**config.mk**
```make
export PLATFORM = ihp-sg13g2
export DESIGN_NAME = apb_master_bridge
export DESIGN_NICKNAME = d
export VERILOG_FILES = /design/src/rtl/apb_master_bridge_pkg.sv /design/src/rtl/apb_master_bridge_timeout_counter.sv /design/src/rtl/apb_master_bridge.sv
export SDC_FILE = /design/constraint.sdc
export NUM_CORES = 1
export LEC_CHECK = 0
export ABC_CLOCK_PERIOD_IN_PS = 2200
export CORE_MARGIN = 24
export CORE_UTILIZATION = 45
export CTS_BUF_LIST = sg13g2_buf_8
export CTS_CLUSTER_DIAMETER = 60
export DETAILED_ROUTE_END_ITERATION = 6
export DONT_BUFFER_PORTS = 1
export PLACE_DENSITY_LB_ADDON = 0.15
export RECOVER_POWER = 50
export SYNTH_ARGS = -nofsm -noshare
export SYNTH_HDL_FRONTEND = slang
export SYNTH_SLANG_ARGS = --single-unit
```
**constraint.sdc**
```tcl
create_clock -name clk -period 2.2 [get_ports clk]
set_input_delay 0.22 -clock clk [delete_from_list [all_inputs] [get_ports clk]]
set_output_delay 0.22 -clock clk [all_outputs]
set_load 0.02 [all_outputs]
```
**src/rtl/apb_master_bridge_pkg.sv**
```systemverilog
// Shared types and constants for the APB requester bridge.
package apb_master_pkg;

  localparam int APB_ADDR_WIDTH = 32;
  localparam int APB_DATA_WIDTH = 32;

  localparam int CMD_ADDR_W = APB_ADDR_WIDTH;
  localparam int CMD_DATA_W = APB_DATA_WIDTH;

  // Bridge transfer phases.
  typedef enum logic [1:0] {
    IDLE   = 2'd0,
    SETUP  = 2'd1,
    ACCESS = 2'd2,
    RESP   = 2'd3
  } apb_state_e;

  // Bit positions inside PPROT.
  localparam int PROT_PRIV   = 0;
  localparam int PROT_NONSEC = 1;
  localparam int PROT_INSTR  = 2;

  // One host-side command as carried into the bridge.
  typedef struct packed {
    logic                    write;
    logic [CMD_ADDR_W-1:0]   addr;
    logic [CMD_DATA_W-1:0]   wdata;
    logic [CMD_DATA_W/8-1:0] strb;
    logic [2:0]              prot;
  } apb_cmd_t;

  // Assemble a PPROT value from its three attribute bits.
  function automatic logic [2:0] make_prot(input logic priv, input logic nonsec,
                                           input logic instr);
    logic [2:0] p;
    p              = '0;
    p[PROT_PRIV]   = priv;
    p[PROT_NONSEC] = nonsec;
    p[PROT_INSTR]  = instr;
    return p;
  endfunction

endpackage

```
**src/rtl/apb_master_bridge_timeout_counter.sv**
```systemverilog
// Saturating ACCESS-phase wait counter; flags the last permitted wait cycle.
module apb_timeout_counter #(
  parameter int TIMEOUT_CYCLES = 256
) (
  input  logic clk,
  input  logic rstn,
  input  logic clear,
  input  logic enable,
  output logic expired
);

  localparam int CW    = (TIMEOUT_CYCLES > 0) ? $clog2(TIMEOUT_CYCLES + 1) : 1;
  localparam int LIMIT = (TIMEOUT_CYCLES > 0) ? TIMEOUT_CYCLES - 1 : 0;
  localparam logic [CW-1:0] LIMIT_C = CW'(LIMIT);
  localparam logic [CW-1:0] CMAX    = '1;

  logic [CW-1:0] count;

  // Count stalled ACCESS cycles; saturate instead of wrapping.
  always_ff @(posedge clk) begin
    if (!rstn || clear) begin
      count <= '0;
    end else if (enable && (count != CMAX)) begin
      count <= count + CW'(1);
    end
  end

  // A zero limit disables the abort entirely.
  assign expired = (TIMEOUT_CYCLES != 0) && (count == LIMIT_C);

endmodule

```
**src/rtl/apb_master_bridge.sv**
```systemverilog
// APB requester: one valid/ready command -> one SETUP/ACCESS transfer -> one response.
module apb_master_bridge
  import apb_master_pkg::*;
#(
  parameter int ADDR_WIDTH     = APB_ADDR_WIDTH,
  parameter int DATA_WIDTH     = APB_DATA_WIDTH,
  parameter int TIMEOUT_CYCLES = 256
) (
  input  logic                    clk,
  input  logic                    rstn,
  input  logic                    cmd_valid,
  output logic                    cmd_ready,
  input  logic                    cmd_write,
  input  logic [ADDR_WIDTH-1:0]   cmd_addr,
  input  logic [DATA_WIDTH-1:0]   cmd_wdata,
  input  logic [DATA_WIDTH/8-1:0] cmd_strb,
  input  logic [2:0]              cmd_prot,
  output logic                    rsp_valid,
  input  logic                    rsp_ready,
  output logic [DATA_WIDTH-1:0]   rsp_rdata,
  output logic                    rsp_error,
  output logic                    rsp_timeout,
  output logic                    sel,
  output logic                    enable,
  output logic                    write,
  output logic [ADDR_WIDTH-1:0]   addr,
  output logic [DATA_WIDTH-1:0]   wdata,
  output logic [DATA_WIDTH/8-1:0] strb,
  output logic [2:0]              prot,
  input  logic [DATA_WIDTH-1:0]   rdata,
  input  logic                    ready,
  input  logic                    slave_error
);

  apb_state_e state, next_state;
  logic       handshake;
  logic       expired;
  logic       tmo_clear;
  logic       tmo_enable;

  assign cmd_ready  = rstn && (state == IDLE);
  assign handshake  = cmd_valid && cmd_ready;
  assign tmo_clear  = (state == SETUP);
  assign tmo_enable = (state == ACCESS) && !ready;

  apb_timeout_counter #(
    .TIMEOUT_CYCLES(TIMEOUT_CYCLES)
  ) u_timeout (
    .clk    (clk),
    .rstn   (rstn),
    .clear  (tmo_clear),
    .enable (tmo_enable),
    .expired(expired)
  );

  // State register.
  always_ff @(posedge clk) begin
    if (!rstn) state <= IDLE;
    else       state <= next_state;
  end

  // Next-state decode; a completing slave wins over a simultaneous timeout.
  always_comb begin
    next_state = state;
    case (state)
      IDLE:    if (handshake) next_state = SETUP;
      SETUP:   next_state = ACCESS;
      ACCESS:  if (ready || expired) next_state = RESP;
      RESP:    if (rsp_ready) next_state = IDLE;
      default: next_state = IDLE;
    endcase
  end

  // Registered APB and response outputs, all derived from the next state.
  always_ff @(posedge clk) begin
    if (!rstn) begin
      sel         <= 1'b0;
      enable      <= 1'b0;
      write       <= 1'b0;
      addr        <= '0;
      wdata       <= '0;
      strb        <= '0;
      prot        <= '0;
      rsp_valid   <= 1'b0;
      rsp_rdata   <= '0;
      rsp_error   <= 1'b0;
      rsp_timeout <= 1'b0;
    end else begin
      sel       <= (next_state == SETUP) || (next_state == ACCESS);
      enable    <= (next_state == ACCESS);
      rsp_valid <= (next_state == RESP);
      if (handshake) begin
        write <= cmd_write;
        addr  <= cmd_addr;
        wdata <= cmd_wdata;
        strb  <= cmd_write ? cmd_strb : '0;
        prot  <= cmd_prot;
      end
      if (state == ACCESS) begin
        if (ready) begin
          rsp_rdata   <= write ? '0 : rdata;
          rsp_error   <= slave_error;
          rsp_timeout <= 1'b0;
        end else if (expired) begin
          rsp_rdata   <= '0;
          rsp_error   <= 1'b1;
          rsp_timeout <= 1'b1;
        end
      end
    end
  end

endmodule

```
* Yosys cells after proc, flatten, opt, wreduce, memory -nomap -nowiden *
Index checks and enable logic that the tools add are counted.

storage, ports and cells
  output and inout port bits = 110
  word-level logic and storage cells = 45
  register bits after elaboration = 120
  input bits = 110

cells by class
  equal/unequal tests = 8
  $add $sub $neg = 1
  reduce and logical (&&, ||, !) cells = 12
  multiplexer cells = 11

operators with widths
  cell                                                 count
  2-to-1 mux 32 bit                                    3
  adder 9 x 1 -> 9 bit, second input constant          1
  equality test 9 x 8 -> 1 bit, second input constant  1
  inequality test 9 bit, second input constant         1
  equality test 2 bit, second input constant           4
  case mux 2 bit (4 select lines)                      1
  2-to-1 mux 2 bit                                     3
  equality test 2 x 1 -> 1 bit, second input constant  2
  logical AND 1 bit                                    4
  2-to-1 mux 4 bit                                     1
  logical OR 1 bit                                     3
  2-to-1 mux 1 bit                                     3
  zero test 1 bit                                      2
  zero test 2 bit                                      1
  AND reduction 2 bit                                  1
  nonzero test 2 bit                                   1

* Longest topological paths before layout *
Gate-level depths: netlist (run 1).

  word-level depth = 7
  depth in mapped cells = 7

* By module *
A second synthesis (run 1) with hierarchy kept.

unflattened totals
  cell total of the unflattened synthesis = 598
  area, all modules = 10314.9 um^2

modules (own cells, without submodules)
  module               cells an instance  sequential area each (um^2)  area an instance (um^2)  instances
  apb_master_bridge    544                5437.8                       9444.0                   1
  apb_timeout_counter  54                 440.9                        870.9                    1

* Worst setup path before layout (run 1) *
No wires, ideal clock.

  kind = input to register
  start point = input ready
  end point = register rsp_rdata[0]
  setup time = 127 ps
  setup slack = 1164 ps
  data arrival time = 909 ps
  buffers on the path = 2
  stages on the path = 6
  cell sequence = buf_2 inv_1 nor4_2 buf_8 nand2_1 o21ai_1

between the ends
  word-level cells in the longest chain between the ends = 2

RTL lines
  item                           RTL line                  source
  start, declared                apb_master_bridge.sv:31   input logic ready,
  nonzero test 2 bit (no line)   --
  AND reduction 2 bit (no line)  --
  end signal, assigned           apb_master_bridge.sv:101  rsp_rdata <= write ? '0 : rdata;
  end, declared                  apb_master_bridge.sv:20   output logic [DATA_WIDTH-1:0] rsp_rdata,

Several ways; a longest one is shown, not always the timed one.
A chain may end at the register's enable or synchronous reset.

* Final worst setup path (run 1) *
  start point = register state[1]
  end point = register rsp_rdata[30]

between the ends
  word-level cells in the longest chain between the ends = 2

RTL lines
  item                           RTL line                 source
  start, declared                apb_master_bridge.sv:35  apb_state_e state, next_state;
  start signal, assigned         apb_master_bridge.sv:59  else state <= next_state;
  equality test 2 bit            apb_master_bridge.sv:99  if (state == ACCESS) begin
  AND reduction 2 bit (no line)  --

No other way between the ends.

==> results_dict.tcl, run 1 <==
set metrics [dict create \
    outcome "complete, but fails checks" \
    failed_checks "fanout limit" \
    netlist_instances 549 \
    max-slew-margin-rel_pct 85.7 \
    hold_class "primary input to flip-flop" \
    drv_slew 0 \
    ys_warn_count 1 \
    die_h_microns 193 \
    drtPass1Iterations 4 \
    drive_gt1_share_pct 6.72 \
    cts_resized 0 \
    first_global_vias 4239 \
    setup_violations 0 \
    whs_path_depth 1 \
    clk_latency_ns 0.30 \
    grt_pass1_wl_mm 32.0 \
    root_buffer "buf_8" \
    critical-path-max-stage-delay_ns 0.31 \
    synth-seq-area-share_pct 61.8 \
    irDropWorstVdd_mv 19.9 \
    cts_setup_buffers 0 \
    cp_slowest_cell "nor4_2" \
    critPathMostFrequentCell "buf_1" \
    areaGrowthSynthToFinish_pct 27.6 \
    route.metal4.wl_microns 436 \
    min_to "rsp_valid$_SDFF_PN0_" \
    dieArea_sq_um 37400 \
    metal3WireLength_mm 10.4 \
    vias 4224 \
    io_pins 220 \
    crit_required_ns 2.37 \
    hpwl_mm 18.0 \
    drt_iter0_drc 202 \
    crit_chain "nand2b_2 -> nor4_2 -> buf_1 -> buf_1 -> nand2_1 -> o21ai_1" \
    max_freq_ghz 0.705 \
    worst-slew-pin-transition_ns 0.360 \
    ctsLongestPathBuffers 3 \
    post_synth_instance_area_sq_um 9510 \
    start_kind "flip-flop" \
    worst_setup_path_end_kind "flip-flop" \
    cap_violations 0 \
    io_buffers 0 \
    cp_max_fo 8 \
    critical_path_class "flip-flop to flip-flop" \
    rrSetupSlack_ns 0.78 \
    ant_nets 0 \
    final_nets 878 \
    cts_tree "done" \
    rsz0062_at_grt "no" \
    powerDensity_nw_per_um2 477 \
    diodes 0 \
    antenna_found_initial 0 \
    cts_made_buffers 49 \
    hold_viol_final 0 \
    leakage_uw 0.580 \
    rr_endpoint "rsp_rdata[30]$_SDFFE_PN0P_" \
    period_needed_ns 1.42 \
    r2r_start "state[1]$_SDFF_PN0_" \
    fin_skew_ns 0.0108 \
    metal2_length_mm 11.9 \
    viasPerCell 5.46 \
    ys_ff_latch 120 \
    worst-r2r-cell-count 6 \
    start_util_pct 46.9 \
    hold_start "rsp_ready" \
    grt_usage_pct 7.91 \
    well_tap_count 0 \
    synth.distinct_cells 27 \
    top_layer_used "Metal4" \
    dieWidth_microns 193 \
    finalSetupTns_ns 0 \
    hold_buffers 0 \
    fillers 1052 \
    num_rows 37 \
    placed_cells 677 \
    drv_fanout 1 \
    grt_max_degree 41 \
    finalWirelength_mm 22.7 \
    drc 0 \
    min_period_over_period_pct 64.5 \
    critPathTopFamily "simple AND/OR/NAND/NOR gates" \
    grt_remaining_overflow 0 \
    syn_avg_cell_area_sq_um 17.3 \
    fin_cells 774 \
    cp_num_buf_inv 2 \
    cp.arrival_ns 1.59 \
    post-route-util_pct 59.8 \
    htreeDepth 5 \
    clkSlewWorstSetupHoldPaths_ns 0.02 \
    place.gp.congestion 0.581 \
    cts_sinks 120 \
    core_sq_um 20300 \
    routedWlPerCell_microns 29.4 \
    timing.hold.ws_ns 0.0200 \
]
## cells in the mapped netlist (all sizes together)
cell	instances	area share [%]
a21oi	87	8.4
a221oi	2	0.31
and2	4	0.38
and3	2	0.27
and4	1	0.15
buf	37	4.5
dfrbpq	120	62
inv	7	0.40
mux2	1	0.19
nand2	211	16
nand2b	4	0.44
nand3	7	0.67
nand3b	1	0.13
nand4	2	0.23
nor2	8	0.61
nor2b	4	0.38
nor3	5	0.48
nor4	3	0.46
o21ai	41	3.9
or3	1	0.13
tiehi	1	0.076
## logic make-up (layout without fill, tap and decap cells)
family / count (synthesis) / after routing / synth area share, %
DFF: 120 / 120 / 61.8
and+or+nand+nor: 253 / 253 / 20.4
muxes: 1 / 1 / 0.191
other: 1 / 120 / 0.0764
AOI/OAI and AO/OA: 130 / 130 / 12.6
buffers and inverters: 44 / 150 / 4.87
## state kept, by name (all words and copies together) (netlist names), 2 cells and up
| register | count |
|---|---|
| rsp_rdata | 32 |
| u_timeout.count | 9 |
| strb | 4 |
| prot | 3 |
| wdata | 32 |
| state | 2 |
| addr | 32 |
## how the worst max path moves through the flow
stage | from | end | cells past startpoint
after floorplan | ready | rsp_rdata[0]$_SDFFE_PN0P_ | 6
after global placement | rstn | rsp_rdata[28]$_SDFFE_PN0P_ | 6
after detailed placement | rstn | rsp_rdata[30]$_SDFFE_PN0P_ | 6
after CTS | state[1]$_SDFF_PN0_ | rsp_rdata[30]$_SDFFE_PN0P_ | 6
after global routing | state[1]$_SDFF_PN0_ | rsp_rdata[29]$_SDFFE_PN0P_ | 6
final | state[1]$_SDFF_PN0_ | rsp_rdata[30]$_SDFFE_PN0P_ | 6
## per-stage QoR
| step | setup WS (ns) | cell area (sq um) | power (uW) |
|---|---|---|---|
| finish | 0.781 | 12100 | 5790 |
| global route | 0.631 | 12100 | 5980 |
| CTS | 0.736 | 11500 | 5780 |
| detailed placement | 0.732 | 10300 | 3400 |
| global placement | 0.805 | 10300 | 3390 |
| floorplan | 1.16 | 10400 | 3350 |
## where the power goes
group,switching [uW],internal [uW]
clock,736,1630
combinational,140,95.3
sequential,102,3080
## final cells by class
class | count | area, sq um | share of cell area (%)
Clock buffer | 49 | 1160 | 9.53
Clock inverter | 8 | 43.5 | 0.359
Inverter | 7 | 38.1 | 0.314
Multi-Input combinational cell | 384 | 3160 | 26.0
Sequential cell | 120 | 5880 | 48.5
Tie cell | 120 | 871 | 7.18
Timing Repair Buffer | 86 | 987 | 8.14
## placed cells by master, fill, tap and decap left out, types with 2 or more instances in the layout
master / n
nand2_1: 211
dfrbpq_1: 120
tiehi: 120
a21oi_1: 86
buf_8: 49
buf_1: 46
o21ai_1: 41
dlygate4sd3_1: 40
inv_1: 15
nor2_1: 8
nand3_1: 7
nor3_1: 5
and2_1: 4
nor2b_1: 4
nand2b_1: 3
and3_1: 2
nor4_1: 2
nand4_1: 2
a221oi_1: 2
## routing by layer
| layer | track usage [%] | up-vias |
|---|---|---|
| Metal1 | - | 2234 |
| Metal2 | 19.0 | 1924 |
| Metal3 | 13.2 | 66 |
| Metal4 | 0 | 0 |
| Metal5 | 0 | - |
Power figures use the tool's default switching activity.
==> run 2: changes to the inputs <==
--- a/config.mk
+++ b/config.mk
@@ -5,7 +5,7 @@
 export SDC_FILE = /design/constraint.sdc
 export NUM_CORES = 1
 export LEC_CHECK = 0
-export ABC_CLOCK_PERIOD_IN_PS = 2200
+export ABC_CLOCK_PERIOD_IN_PS = 1100
 export CORE_MARGIN = 24
 export CORE_UTILIZATION = 45
 export CTS_BUF_LIST = sg13g2_buf_8
==> constraint.sdc (replaced) <==
create_clock -name clk -period 1.1 [get_ports clk]
set_input_delay 0.11 -clock clk [delete_from_list [all_inputs] [get_ports clk]]
set_output_delay 0.11 -clock clk [all_outputs]
set_load 0.02 [all_outputs]
==> run 2 against run 1 <==
Net effect:
- the run still ends with fanout limit unresolved
- sequential share of layout area shrank 6.1 points
- utilization grew 8.7 points
- clock-buffer cell count is the same
- cell area grew 14%
- final cell count grew 14%
- largest cell class unchanged
- largest power group unchanged
==> results_dict.tcl, run 2 (synthesis gave the netlist of run 1 again) <==
set metrics [dict create \
    outcome "complete, but fails checks" \
    failed_checks "fanout limit" \
    root_buffer "buf_8" \
    ant_nets 0 \
    rr_endpoint "addr[16]$_SDFFE_PN0P_" \
    grt_remaining_overflow 0 \
    rrSetupSlack_ns 0.05 \
    power_uw 11900 \
    cts_made_buffers 49 \
    drc 0 \
    drt_iter0_drc 261 \
    num_rows 37 \
    setup_violations 0 \
    cap_violations 0 \
    crit_chain "dlygate4sd3_1 -> buf_1 -> buf_1 -> buf_1 -> nand2_1 -> o21ai_1" \
    grt_usage_pct 8.96 \
    period_needed_ns 1.06 \
    htreeDepth 5 \
    powerDensity_nw_per_um2 856 \
    max_freq_ghz 0.944 \
    start_util_pct 46.9 \
    drtPass1Iterations 4 \
    min_period_over_period_pct 96.3 \
    well_tap_count 0 \
    dieWidth_microns 193 \
    drv_fanout 1 \
    crit_end "rsp_rdata[31]$_SDFFE_PN0P_" \
    cp.arrival_ns 1.22 \
    placed_cells 700 \
    io_pins 220 \
    critPathTopFamily "buffers and inverters" \
    max-slew-margin-rel_pct 92.1 \
    first_global_vias 4735 \
    cp_slowest_cell "dlygate4sd3_1" \
    viasPerCell 5.45 \
    ctsLongestPathBuffers 3 \
    grt_pass1_wl_mm 36.9 \
    clkSlewWorstSetupHoldPaths_ns 0.02 \
    clk_latency_ns 0.29 \
    critical_path.startpoint "rstn" \
    drive_gt1_share_pct 11.0 \
    start_kind "primary input" \
    drv_slew 0 \
    vias 4820 \
    crit_required_ns 1.26 \
    grt_max_degree 35 \
    critical_path_class "primary input to flip-flop" \
    antenna_found_initial 0 \
    final_common_cell "nand2_1" \
    core_sq_um 20300 \
    areaGrowthSynthToFinish_pct 46.1 \
    hold_viol_final 0 \
    critPathMostFrequentCell "buf_1" \
    cts_sinks 120 \
    io_buffers 0 \
    hold_class "primary input to flip-flop" \
    irDropWorstVdd_mv 10.7 \
    finalSetupTns_ns 0 \
    critical-path-max-stage-delay_ns 0.36 \
    diodes 0 \
    die_h_microns 193 \
    dieArea_sq_um 37400 \
    routedWlPerCell_microns 28.9 \
    r2r_start "state[1]$_SDFF_PN0_" \
    fin_skew_ns 0.00431 \
    final_nets 988 \
    fin_cells 884 \
    worst_setup_path_end_kind "flip-flop" \
    leakage_uw 0.509 \
    cp_num_buf_inv 4 \
    worst-slew-pin-transition_ns 0.197 \
    cp_max_fo 8 \
    cts_tree "done" \
    final_cell_mix "nand2_1, tiehi, dfrbpq_1, dlygate4sd3_1, a21oi_1" \
    cp_num_cells 6 \
    reg_top3 "addr x32, rsp_rdata x32, wdata x32" \
    worst-r2r-cell-count 7 \
    hpwl_mm 18.2 \
    finalWirelength_mm 25.5 \
    place.gp.congestion 0.582 \
]
-- run 2: cell types whose count changed in the layout (fill, tap and decap cells not counted), sizes merged --
cell and delta:
dlygate4sd3 +70, buf +40
-- run 2: metrics by stage --
step | setup slack [ns] | hold slack [ns] | instance area (sq um) | utilization (%)
after global placement | 0.00806 | 0.204 | 10600 | 52.4
after global routing | -0.0393 | 0.00850 | 13900 | 68.5
after detailed placement | -0.136 | 0.203 | 10600 | 52.5
after floorplan | 0.0673 | 0.195 | 10400 | -
after CTS | 0.00761 | 0.00720 | 13600 | 67.3
final | 0.0406 | 0.0163 | 13900 | 68.5
-- run 2: cell type report --
class	instances	area (sq um)
multi-input combinational	384	3200
sequential	120	5880
clock inverter	8	43.5
fill	936	6390
inverter	7	38.1
tie	120	871
timing repair buffer	196	2700
clock buffer	49	1160
-- run 2: worst reg2reg max path, stage delays in order, from the launching register on --
cell and delay [ns]:
dfrbpq_2 0.19, nor2_2 0.10, and3_2 0.20, buf_8 0.10
buf_8 0.07, buf_2 0.09, nand2_1 0.08, a21oi_1 0.09
-- run 2: timing repair --
item | 4_1_cts | 5_1_grt
setup buffers | 2 | 9
hold buffers | 109 | 1
pin swaps | 2 | 5
resized for setup | 3 | 20
gates cloned | 0 | 0
hold endpoints to repair | 111 | 5
setup endpoints to repair | 37 | 84
-- run 2: routing by layer --
| layer | routed length [microns] | track usage, % | vias up | share of wire, % |
|---|---|---|---|---|
| Metal5 | 0 | 0 | - | 0 |
| Metal1 | - | - | 2458 | - |
| Metal4 | 910 | 0.385 | 0 | 3.6 |
| Metal3 | 10800 | 13.5 | 140 | 42 |
| Metal2 | 13800 | 23.1 | 2222 | 54 |
-- run 2: how the worst min path moves through the flow --
stage                     startpoint                         endpoint  depth (start not counted)
final                           rstn  u_timeout.count[4]$_SDFFE_PP0P_                          3
after global routing            rstn  u_timeout.count[1]$_SDFFE_PP0P_                          3
after CTS                       rstn  u_timeout.count[1]$_SDFFE_PP0P_                          3
after detailed placement   rsp_ready             rsp_valid$_SDFF_PN0_                          1
after global placement     rsp_ready             rsp_valid$_SDFF_PN0_                          1
after floorplan            rsp_ready             rsp_valid$_SDFF_PN0_                          1
-- run 2: power breakdown --
group / switching (uW) / internal [uW]
registers: 201 / 6170
logic: 366 / 414
clock network: 1470 / 3270
total: 2030 / 9850
==> run 3: changes to the inputs <==
--- a/config.mk
+++ b/config.mk
@@ -5,7 +5,8 @@
 export SDC_FILE = /design/constraint.sdc
 export NUM_CORES = 1
 export LEC_CHECK = 0
-export ABC_CLOCK_PERIOD_IN_PS = 1100
+export ABC_AREA = 1
+export ABC_CLOCK_PERIOD_IN_PS = 1150
 export CORE_MARGIN = 24
 export CORE_UTILIZATION = 45
 export CTS_BUF_LIST = sg13g2_buf_8
@@ -17,3 +18,4 @@
 export SYNTH_ARGS = -nofsm -noshare
 export SYNTH_HDL_FRONTEND = slang
 export SYNTH_SLANG_ARGS = --single-unit
+export TNS_END_PERCENT = 20
==> constraint.sdc (replaced) <==
create_clock -name clk -period 1.15 [get_ports clk]
set_input_delay 0.115 -clock clk [delete_from_list [all_inputs] [get_ports clk]]
set_output_delay 0.115 -clock clk [all_outputs]
set_load 0.02 [all_outputs]
==> run 3 against run 2 <==
Net effect:
- the run still ends with fanout limit unresolved
- largest power group unchanged
- via count is 2.7% higher
- utilization is 4.5 points lower
- cell area is 2.1% higher
- synthesized area is 7.1% higher
- largest cell class unchanged
- non-clock buffer count is 19 lower
- register-to-register slack better by 0.02 ns
- global-route usage is 0.82 points lower
- worst hold slack better by 0.017 ns
==> results_dict.tcl, run 3 <==
set metrics [dict create \
    outcome "complete, but fails checks" \
    failed_checks "fanout limit" \
    synth.distinct_cells 27 \
    drtPass1Iterations 4 \
    vias 4952 \
    grt_remaining_overflow 0 \
    hold_class "primary input to flip-flop" \
    viasPerCell 5.53 \
    final_nets 999 \
    reg_top3 "addr x32, rsp_rdata x32, wdata x32" \
    dieArea_sq_um 39400 \
    drt_iter0_drc 212 \
    worst-slew-pin-transition_ns 0.259 \
    ys_warn_count 1 \
    antenna_found_initial 0 \
    synth_common_cells "dfrbpq_1, a21oi_1, inv_1" \
    irDropWorstVdd_mv 12.7 \
    synth.area.top_cells "dfrbpq_1, a21oi_1, o21ai_1" \
    grt_usage_pct 8.14 \
    crit_required_ns 1.33 \
    synth-seq-area-share_pct 57.8 \
    syn_avg_cell_area_sq_um 17.3 \
    hpwl_mm 18.1 \
    cts_sinks 120 \
    cap_violations 0 \
    core_sq_um 22100 \
    final_common_cell "tiehi" \
    yosys_most_used_dff "dfrbpq_1" \
    diodes 0 \
    leakage_uw 0.623 \
    max_freq_ghz 0.924 \
    routedWlPerCell_microns 29.0 \
    dieWidth_microns 198 \
    areaGrowthSynthToFinish_pct 39.3 \
    setup_violations 0 \
    start_util_pct 45.9 \
    io_buffers 0 \
    ys_ff_latch 120 \
    metal2_length_mm 13.7 \
    drive_gt1_share_pct 16.8 \
    metal3WireLength_mm 11.7 \
    well_tap_count 0 \
    post_synth_instance_area_sq_um 10200 \
    num_rows 39 \
    cts_made_buffers 49 \
    finalWirelength_mm 26.0 \
    post-synth-top-count-cell "dfrbpq_1" \
    power_uw 11600 \
    yosysTopAreaCell "dfrbpq_1" \
    htreeDepth 5 \
    drv_fanout 2 \
    ctsLongestPathBuffers 3 \
    fin_cells 895 \
    grt_pass1_wl_mm 35.3 \
    max-slew-margin-rel_pct 89.7 \
    ant_nets 0 \
    clk_latency_ns 0.30 \
    final_cell_mix "tiehi, dfrbpq_1, dlygate4sd3_1, inv_1, a21oi_1" \
    netlist_instances 587 \
    period_needed_ns 1.08 \
    clkSlewWorstSetupHoldPaths_ns 0.03 \
    synth_top_area_share_pct 57.8 \
    route.metal4.wl_microns 619 \
    io_pins 220 \
    first_global_vias 4678 \
    root_buffer "buf_8" \
    cp_max_fo 8 \
    place.gp.congestion 0.603 \
    cts_tree "done" \
    hold_viol_final 0 \
    drc 0 \
    min_period_over_period_pct 94.1 \
    drv_slew 0 \
    cp.arrival_ns 1.26 \
    placed_cells 726 \
    critical_path_class "flip-flop to flip-flop" \
    fin_skew_ns 0.00515 \
    grt_max_degree 72 \
    worst_setup_path_end_kind "flip-flop" \
    start_kind "flip-flop" \
    powerDensity_nw_per_um2 819 \
    die_h_microns 198 \
]
[run 3: cell types whose count changed after synthesis, moves of 5 or more]
cell and change:
nand3_1 +35, buf_2 +5, nor2_1 +7, and2_1 +28, a21oi_2 +28, nand2_2 +32
inv_1 +68, nand2_1 -190, o21ai_1 +29, a21oi_1 -5
[run 3: per-layer routing]
metal	vias up	share of wire, %	global-route usage [%]
Metal4	2	2.4	0
Metal2	2318	53	20.0
Metal3	113	45	13.3
Metal1	2519	-	-
Metal5	-	0.054	0
[run 3: per-stage QoR]
step / setup slack [ns] / hold WS, ns / setup TNS (ns) / area [sq um] / utilization (%)
6_report: 0.0678 / 0.0332 / 0 / 14200 / 64.0
2_1_floorplan: 0.139 / 0.239 / 0 / 11000 / -
3_3_place_gp: 0.0171 / 0.237 / 0 / 11000 / 49.9
5_1_grt: -0.00368 / 0.0298 / -0.00368 / 14200 / 64.0
4_1_cts: -0.00944 / -0.0756 / -0.0139 / 13500 / 61.0
3_5_place_dp: 0.00201 / 0.249 / 0 / 11000 / 49.9
[run 3: worst paths after layout]
kind                                endpoint  slack (ns)  depth (start not counted)                             from
min                       write$_SDFFE_PN0P_        0.03                          3                        cmd_write
min reg2reg  u_timeout.count[6]$_SDFFE_PP0P_        0.30                          2  u_timeout.count[6]$_SDFFE_PP0P_
max reg2reg            wdata[2]$_SDFFE_PN0P_        0.07                          7              state[0]$_SDFF_PN0_
max                    wdata[2]$_SDFFE_PN0P_        0.07                          7              state[0]$_SDFF_PN0_
[run 3: cell families (layout without fill, tap and decap cells)]
logic type | after synthesis | in the layout | share of synthesized area (%)
simple gates | 156 | 156 | 14.0
xor+xnor | 4 | 4 | 0.571
flops | 120 | 120 | 57.8
compound gates | 184 | 184 | 18.0
other cells | 1 | 120 | 0.0713
buf+inv | 122 | 311 | 9.57
[run 3: final cells by class]
class	count	area [sq um]
timing repair buffer	177	2470
clock inverter	8	43.5
fill	1004	7970
clock buffer	49	1160
inverter	77	426
sequential	120	5880
multi-input combinational	344	3330
tie	120	871
[run 3: report_power, final]
part / internal [uW] / switching [uW]
combinational: 395 / 409
clock: 3130 / 1450
sequential: 5960 / 254
total: 9490 / 2120
[run 3: critical path, stage by stage (launching register included)]
cell and delay [ns]:
dfrbpq_2 0.21, nor3_2 0.14, nand2_2 0.08, buf_4 0.11, buf_4 0.10, buf_2 0.13
o21ai_1 0.15, a21oi_1 0.05
[run 3: what timing repair did]
action	in CTS	in global routing
endpoints found under the setup margin	4	57
pin swaps	0	4
hold buffers	77	31
endpoints found under the hold margin	106	67
setup buffers	0	3
resized for setup	1	19
